$ cat src/rtl/mcore8_param.sv
// ============================================================================
// mcore8_param : parametrised multi-cycle four-register accumulator core
// Revision     : 1.0
// ============================================================================
`timescale 1ns/1ps
`default_nettype none

module mcore8_param #(
   parameter int DATA_W   = 8,
   parameter int ADDR_W   = 8,
   parameter int RESET_PC = 0,
   parameter int COUNT_W  = 16
) (
   input  logic               clk,
   input  logic               rst_n,
   input  logic               start,
   output logic               mem_req,
   output logic               mem_we,
   output logic [ADDR_W-1:0]  mem_addr,
   output logic [DATA_W-1:0]  mem_wdata,
   input  logic [DATA_W-1:0]  mem_rdata,
   input  logic               mem_ack,
   output logic               busy,
   output logic               halted,
   output logic               illegal,
   output logic [ADDR_W-1:0]  pc,
   output logic [COUNT_W-1:0] retired
);

   localparam logic [ADDR_W-1:0] PC_RST = ADDR_W'(RESET_PC);

   typedef enum logic [2:0] {
      S_IDLE   = 3'd0,
      S_FETCH  = 3'd1,
      S_DECODE = 3'd2,
      S_EXEC   = 3'd3,
      S_WB     = 3'd4,
      S_HALT   = 3'd5
   } state_t;

   state_t               state_q, state_d;
   logic [ADDR_W-1:0]    pc_q, pc_d;
   logic [7:0]           ir_q, ir_d;
   logic [DATA_W-1:0]    regs_q [4];
   logic [DATA_W-1:0]    rdv_q, rdv_d;
   logic [DATA_W-1:0]    rsv_q, rsv_d;
   logic [DATA_W-1:0]    rtv_q, rtv_d;
   logic [DATA_W-1:0]    res_q, res_d;
   logic                 illegal_q, illegal_d;
   logic [COUNT_W-1:0]   retired_q, retired_d;
   logic                 reg_we;
   logic [1:0]           reg_wsel;

   // Write-back target: LUI/LLI use rt, JALR links into rs, everything else rd
   always_comb begin
      reg_wsel = ir_q[3:2];
      if (ir_q[7])
         reg_wsel = ir_q[5:4];
      else if (ir_q[6:4] == 3'd5)
         reg_wsel = ir_q[1:0];
   end

   always_comb begin
      state_d   = state_q;
      pc_d      = pc_q;
      ir_d      = ir_q;
      rdv_d     = rdv_q;
      rsv_d     = rsv_q;
      rtv_d     = rtv_q;
      res_d     = res_q;
      illegal_d = illegal_q;
      retired_d = retired_q;
      reg_we    = 1'b0;
      mem_req   = 1'b0;
      mem_we    = 1'b0;
      mem_addr  = pc_q;
      mem_wdata = rdv_q;

      case (state_q)
         S_IDLE: begin
            if (start)
               state_d = S_FETCH;
         end
         S_FETCH: begin
            mem_req = 1'b1;
            if (mem_ack) begin
               ir_d    = mem_rdata[7:0];
               pc_d    = pc_q + ADDR_W'(1);
               state_d = S_DECODE;
            end
         end
         S_DECODE: begin
            rdv_d   = regs_q[ir_q[3:2]];
            rsv_d   = regs_q[ir_q[1:0]];
            rtv_d   = regs_q[ir_q[5:4]];
            state_d = S_EXEC;
         end
         S_EXEC: begin
            if (ir_q[7]) begin
               res_d = rtv_q;
               if (ir_q[6])
                  res_d[3:0] = ir_q[3:0];
               else
                  res_d[7:4] = ir_q[3:0];
               state_d = S_WB;
            end else begin
               case (ir_q[6:4])
                  3'd0: begin
                     res_d   = rdv_q + rsv_q;
                     state_d = S_WB;
                  end
                  3'd1: begin
                     res_d   = rdv_q - rsv_q;
                     state_d = S_WB;
                  end
                  3'd2: begin
                     mem_req  = 1'b1;
                     mem_addr = rsv_q[ADDR_W-1:0];
                     if (mem_ack) begin
                        res_d   = mem_rdata;
                        state_d = S_WB;
                     end
                  end
                  3'd3: begin
                     mem_req  = 1'b1;
                     mem_we   = 1'b1;
                     mem_addr = rsv_q[ADDR_W-1:0];
                     if (mem_ack) begin
                        retired_d = retired_q + COUNT_W'(1);
                        state_d   = S_FETCH;
                     end
                  end
                  3'd4: begin
                     if (rsv_q[DATA_W-1] || (rsv_q == '0))
                        pc_d = rdv_q[ADDR_W-1:0];
                     retired_d = retired_q + COUNT_W'(1);
                     state_d   = S_FETCH;
                  end
                  3'd5: begin
                     // pc_q already holds the return address after fetch
                     res_d   = DATA_W'(pc_q);
                     pc_d    = rdv_q[ADDR_W-1:0];
                     state_d = S_WB;
                  end
                  3'd6: begin
                     illegal_d = 1'b1;
                     state_d   = S_HALT;
                  end
                  default: begin
                     retired_d = retired_q + COUNT_W'(1);
                     state_d   = S_HALT;
                  end
               endcase
            end
         end
         S_WB: begin
            reg_we    = 1'b1;
            retired_d = retired_q + COUNT_W'(1);
            state_d   = S_FETCH;
         end
         S_HALT: begin
            if (start) begin
               illegal_d = 1'b0;
               pc_d      = PC_RST;
               state_d   = S_FETCH;
            end
         end
         default: begin
            state_d = S_IDLE;
         end
      endcase
   end

   always_ff @(posedge clk) begin
      if (!rst_n) begin
         state_q   <= S_IDLE;
         pc_q      <= PC_RST;
         ir_q      <= '0;
         rdv_q     <= '0;
         rsv_q     <= '0;
         rtv_q     <= '0;
         res_q     <= '0;
         illegal_q <= 1'b0;
         retired_q <= '0;
         for (int i = 0; i < 4; i++)
            regs_q[i] <= '0;
      end else begin
         state_q   <= state_d;
         pc_q      <= pc_d;
         ir_q      <= ir_d;
         rdv_q     <= rdv_d;
         rsv_q     <= rsv_d;
         rtv_q     <= rtv_d;
         res_q     <= res_d;
         illegal_q <= illegal_d;
         retired_q <= retired_d;
         if (reg_we)
            regs_q[reg_wsel] <= res_q;
      end
   end

   assign busy    = (state_q == S_FETCH) || (state_q == S_DECODE) ||
                    (state_q == S_EXEC)  || (state_q == S_WB);
   assign halted  = (state_q == S_HALT);
   assign illegal = illegal_q;
   assign pc      = pc_q;
   assign retired = retired_q;

endmodule

`default_nettype wire

$ cat config.mk
export PLATFORM = asap7
export DESIGN_NAME = mcore8_param
export DESIGN_NICKNAME = d
export VERILOG_FILES = /design/src/rtl/mcore8_param.sv
export SDC_FILE = /design/constraint.sdc
export NUM_CORES = 1
export LEC_CHECK = 0
export BUFFER_PORTS_ARGS = -buffer_cell BUFx2_ASAP7_75t_R
export CORE_MARGIN = 1
export CORE_UTILIZATION = 55
export CORNER = BC
export DETAILED_ROUTE_END_ITERATION = 6
export PLACE_DENSITY = 0.79
export SETUP_SLACK_MARGIN = 5.0
export SLEW_MARGIN = 5
export SYNTH_ARGS = -nofsm -noshare
export SYNTH_HDL_FRONTEND = slang
export SYNTH_SLANG_ARGS = --single-unit
$ cat constraint.sdc
# times in ps, capacitances in fF
create_clock -name clk -period 350 [get_ports clk]
set_input_delay 35 -clock clk [delete_from_list [all_inputs] [get_ports clk]]
set_output_delay 35 -clock clk [all_outputs]
set_load 1 [all_outputs]
# After elaboration in Yosys (flattened, before gate mapping)
# Memory sizes are Yosys's and may differ from the RTL's. A register that Yosys moved wholly into a read port is not among the register bits.
# Index checks and enable logic that the tools add are counted.
# Widths: inputs -> output; s select.
# word_totals
reg_bits,44
ram_bits,32
output_inout_bits,45
input_bits,12
mem_bits_ro,0
word_cells,104
latch_bits,0
memories,1
# mem_list
name,depth,word_bits,rd,rd_clocked_by_memory_dff,wr,line_no,rtl
regs_q,4,8,3,3,4,44,logic [DATA_W-1:0] regs_q [4];
# classes
multipliers,0
muxes,45
n_eq_ne,23
add_sub_neg,4
n_reduce_logical,25
n_div,0
shifts,0
n_lt_le_gt_ge,0
bitwise,0
# op_table
operator,n
$mux 8,10
$pmux 16 s2,2
$mux 16,2
$pmux 8 s4,1
$pmux 8 s3,1
$add 16x1->16 const B,1
$pmux 8 s2,1
$eq 3x3->1 const B,5
$mux 3,5
$pmux 3 s5,1
$mux 1,14
$eq 3x2->1 const B,4
$pmux 3 s4,1
$reduce_and 4->1,3
$ne 3x3->1 const B,3
$add 8x1->8 const B,1
$add 8x8->8,1
$logic_not 8->1,1
$mux 4,2
$ne 2x2->1 const B,4
$ne 4x4->1 const B,2
$reduce_or 8->1,1
$sub 8x8->8,1
$eq 3x1->1 const B,2
16 further kinds,28

# Logic depth before layout (Yosys ltp)
# depth
depth_word,7
ltp_mapped,15
ltp_nobuf,13

# Worst setup path before layout
# OpenSTA, ideal clock, no wires.
# synth_path
path_type,flip-flop to flip-flop
from,reg ir_q[5]
to,reg res_q[4]
t_arrival_ps,366.4
required_ps,343.0
n_path_buf,2
synth_period_minus_slack_ps,373.4
setup_ps,7.0
setup_slack_ps,-23.4
stages_incl_launch_ff,15
cell_sequence,DFFHQNx1 BUFx2 BUFx2 AND3x1 NOR2x1 XNOR2x2 FAx1 AO211x2 AO31x2 AO33x2 MAJx2 XNOR2x2 AO221x1 OA211x2 OA21x2
# synth_via
elab_chain_len,3
word_cells_on_any_way,9
classes_between,4 x eq/ne; 2 x mux; 3 x reduce/logical
# synth_rtl
item,line_no,rtl
from (decl),43,"logic [7:0] ir_q, ir_d;"
from (signal assigned),190,ir_q <= ir_d;
"$eq 3x3->1, or another cell as far along",107,case (ir_q[6:4])
"$pmux 8 s4, or another cell as far along",107,
$mux 8 / $reduce_and 3->1 (equally long branches),n/a,
to (signal assigned),194,res_q <= res_d;
to (decl),48,"logic [DATA_W-1:0] res_q, res_d;"
# Several ways; a longest one is shown, not always the timed one.
# A chain may end at the register's enable or synchronous reset.

# Worst setup path after layout
# layout_path
from,reg ir_q[4]
to,reg res_q[4]
# Same word-level chain as after synthesis.

==> results.yml <==
route:
  firstDrtPassIters: 4
  viasPerCell: 7.94
  finalWirelength_um: 2030
  wl_m3_um: 1030
  drc: 0
  first_iter_violations: 184
  vias: 7264
  wl_m4_um: 204
  wl_per_cell_um: 2.22
  ant_nets: 0
  m2_length_um: 754
timing:
  hold_viol_final: 0
  timing.final.ws_setup_ps: 28.2
  fin_crit_ps: 322
  grt_setup_unrepaired: "false"
  min_period_over_period_pct: 92.0
  skew_ps: 3.74
  relSlewSlack_pct: 56.9
  fin_setup_tns_ps: 0
  slew_viol_final: 0
  setup_viol: 0
  worst_slew_pin_slew_ps: 138
  clock.fmax_mhz: 3110
die:
  initial_core_util_pct: 55.9
  die_area_um2: 228
  die_w_um: 15.1
  rows: 48
  die_h_um: 15.1
  ioPinCount: 57
  core_um2: 169
synthesis:
  synth_nets: 804
  synth_area_um2: 94.3
  synth.distinct_cells: 42
  synth-main-ff-cell: "DFFHQNx1"
  synth_seq_cells: 100
  synthCells: 790
  synth.avg_cell_area_um2: 0.119
  yosys_warnings: 1
  yosysSeqAreaShare_pct: 30.9
  async_reset_ff_share_pct: 0
power:
  combPwrFrac_pct: 46.4
  swShare_pct: 37.0
  clkPwrFrac_pct: 17.7
  powerDensity_nw_per_um2: 14700
  p_sw_mw: 0.549
  p_leak_nw: 68.2
  ir_drop_v: 0.00572
  power.total_mw: 1.48
  p_int_mw: 0.932
  pwr-share-seq_pct: 35.8
flow_run:
  cap_violations: 0
clock_tree:
  clock_latency_ps: 51
  postCtsSetupBuffers: 0
  cts_tree: "done"
  cts_hold_buf: 0
  numCtsBuffers: 9
  cts_resized: 0
  cts-root-buf: "BUFx4"
  cts_buffer_depth: 2
  path_clk_slew_ps: 24
  htreeDepth: 3
  clock-sinks: 100
placement:
  place_ws_ps: 25.9
  dp_hpwl_um: 1470
  port_buffers: 56
  gp_congestion: 0.572
setup_path:
  critPathMaxStageDelay_ps: 45
  cp_common_cell: "XNOR2x2"
  cp_max_fo: 5
  startpoint_type: "flip-flop"
  crit_type: "flip-flop to flip-flop"
  arrival_ps: 372
  end_kind: "flip-flop"
  crit_slowest_cell: "DFFHQNx1"
  worstPathRequired_ps: 400
  cp_cell_sequence: "INVx2 > AND3x4 > NOR2x1 > XNOR2x2 > FAx1 > AO211x2 > AO31x2 > AO33x2 > MAJx2 > XNOR2x2 > AO221x1 > OA211x2 > OA21x2"
final_layout:
  regArea_um2: 29.2
  nets: 828
  final_cell_mix: "100 x DFFHQNx1, 94 x NAND2x1, 76 x INVx1"
  num-fill-cells: 856
  diodes: 0
  multi_input_area_um2: 56.9
  postLayoutCoreUtil_pct: 59.7
  final_common_cell: "DFFHQNx1"
  drive_gt1_share_pct: 33.7
  area_delta_synth_final_pct: 6.82
outcome:
  status: "complete, no violations"
worst_hold_path:
  hp-class: "primary input to flip-flop"
grt:
  grt_pass1_wl_um: 3210
  m3_usage_pct: 22.7
  m4_usage_pct: 2.49
  grt_pass1_vias: 6603
  grtUsagem2_pct: 24.2
  grt_overflow: 0
  grt_usage_pct: 10.7
  grt_max_degree: 80
  grt_busiest_layer: "M2"
[layout make-up]
type | count | share of cell area, %
tap | 96 | 2.78
clock buffer | 11 | 1.14
multi-input combinational | 548 | 56.6
sequential | 100 | 29.0
timing repair buffer | 76 | 5.85
inverter | 79 | 3.48
clock inverter | 5 | 1.23
[synthesized netlist by cell type (6+ instances only)]
| cell | number | share of area [%] |
|---|---|---|
| AND3x1 | 28 | 2.6 |
| OR3x1 | 26 | 2.4 |
| OAI22x1 | 8 | 1.2 |
| OR2x2 | 15 | 1.4 |
| NAND2x1 | 94 | 8.7 |
| XOR2x2 | 6 | 1.0 |
| INVx1 | 76 | 3.5 |
| XNOR2x2 | 16 | 2.7 |
| OA21x2 | 25 | 2.7 |
| OR4x1 | 15 | 1.6 |
| OAI21x1 | 25 | 3.1 |
| AOI21x1 | 6 | 0.74 |
| AND4x1 | 8 | 0.87 |
| DFFHQNx1 | 100 | 31 |
| BUFx2 | 59 | 4.6 |
| AO21x1 | 71 | 6.6 |
| AND2x2 | 30 | 2.8 |
| NOR2x1 | 51 | 4.7 |
| OA211x2 | 74 | 9.2 |
| AO221x1 | 11 | 1.7 |
| AO32x1 | 9 | 1.1 |
| OR5x1 | 6 | 0.74 |
[state kept, by name (all words and copies together) (netlist names)]
name,flops
regs_q,32
retired,16
ir_q,8
mem_wdata,8
pc,8
res_q,8
rsv_q,8
rtv_q,8
state_q,3
illegal,1
[per-layer routing]
metal / vias up / part of all wire, %
M6: 0 / 0
M1: 2783 / -
M5: 0 / 2.4
M7: - / 0
M3: 492 / 50
M4: 53 / 10
M2: 3936 / 37
[per-stage QoR]
stage                     area, µm²  cells  hold slack [ps]
after floorplan                94.5    790             34.0
after global placement         98.3    899             34.8
after detailed placement       98.3    899             35.1
after CTS                       101    915             1.91
after global routing            101    915            0.612
final                           101    915             3.23
[kinds of logic (layout without fill, tap and decap cells)]
group | after synthesis | in the layout | share of synthesized area (%)
AND/OR/NAND/NOR | 279 | 279 | 26.8
AO/OA/AOI/OAI | 242 | 242 | 28.8
buffers and inverters | 142 | 171 | 8.77
flip-flops | 100 | 100 | 30.9
XOR/XNOR | 23 | 23 | 3.93
adder cells (fa/ha/maj) | 4 | 4 | 0.712
[worst max-delay path, delay by kind of cell, from the launching register on]
family / cells / cell delay [ps]
simple gates: 2 / 26
xor+xnor: 2 / 53
compound gates: 6 / 129
buf+inv: 1 / 8
fa+ha+maj: 2 / 59
flops: 1 / 45
[power by group through the flow]
stage          clock [mW]  sequential, mW  combinational (mW)
2_1_floorplan           0           0.532               0.622
3_3_place_gp            0           0.547               0.668
3_5_place_dp            0           0.548               0.677
4_1_cts             0.264           0.530               0.680
5_1_grt             0.276           0.532               0.708
6_report            0.263           0.531               0.688
[final timing paths]
check             cells past startpoint                      to              startpoint  slack (ps)
setup reg to reg                     13   res_q[4]$_SDFFE_PN0P_    ir_q[4]$_SDFFE_PN0P_          28
hold reg to reg                       1  regs_q[3][5]$_DFFE_PP_  regs_q[3][5]$_DFFE_PP_          36
setup / recovery                     13   res_q[4]$_SDFFE_PN0P_    ir_q[4]$_SDFFE_PN0P_          28
hold / removal                        2    ir_q[7]$_SDFFE_PN0P_            mem_rdata[7]           3
(Power assumes the default switching activity.)
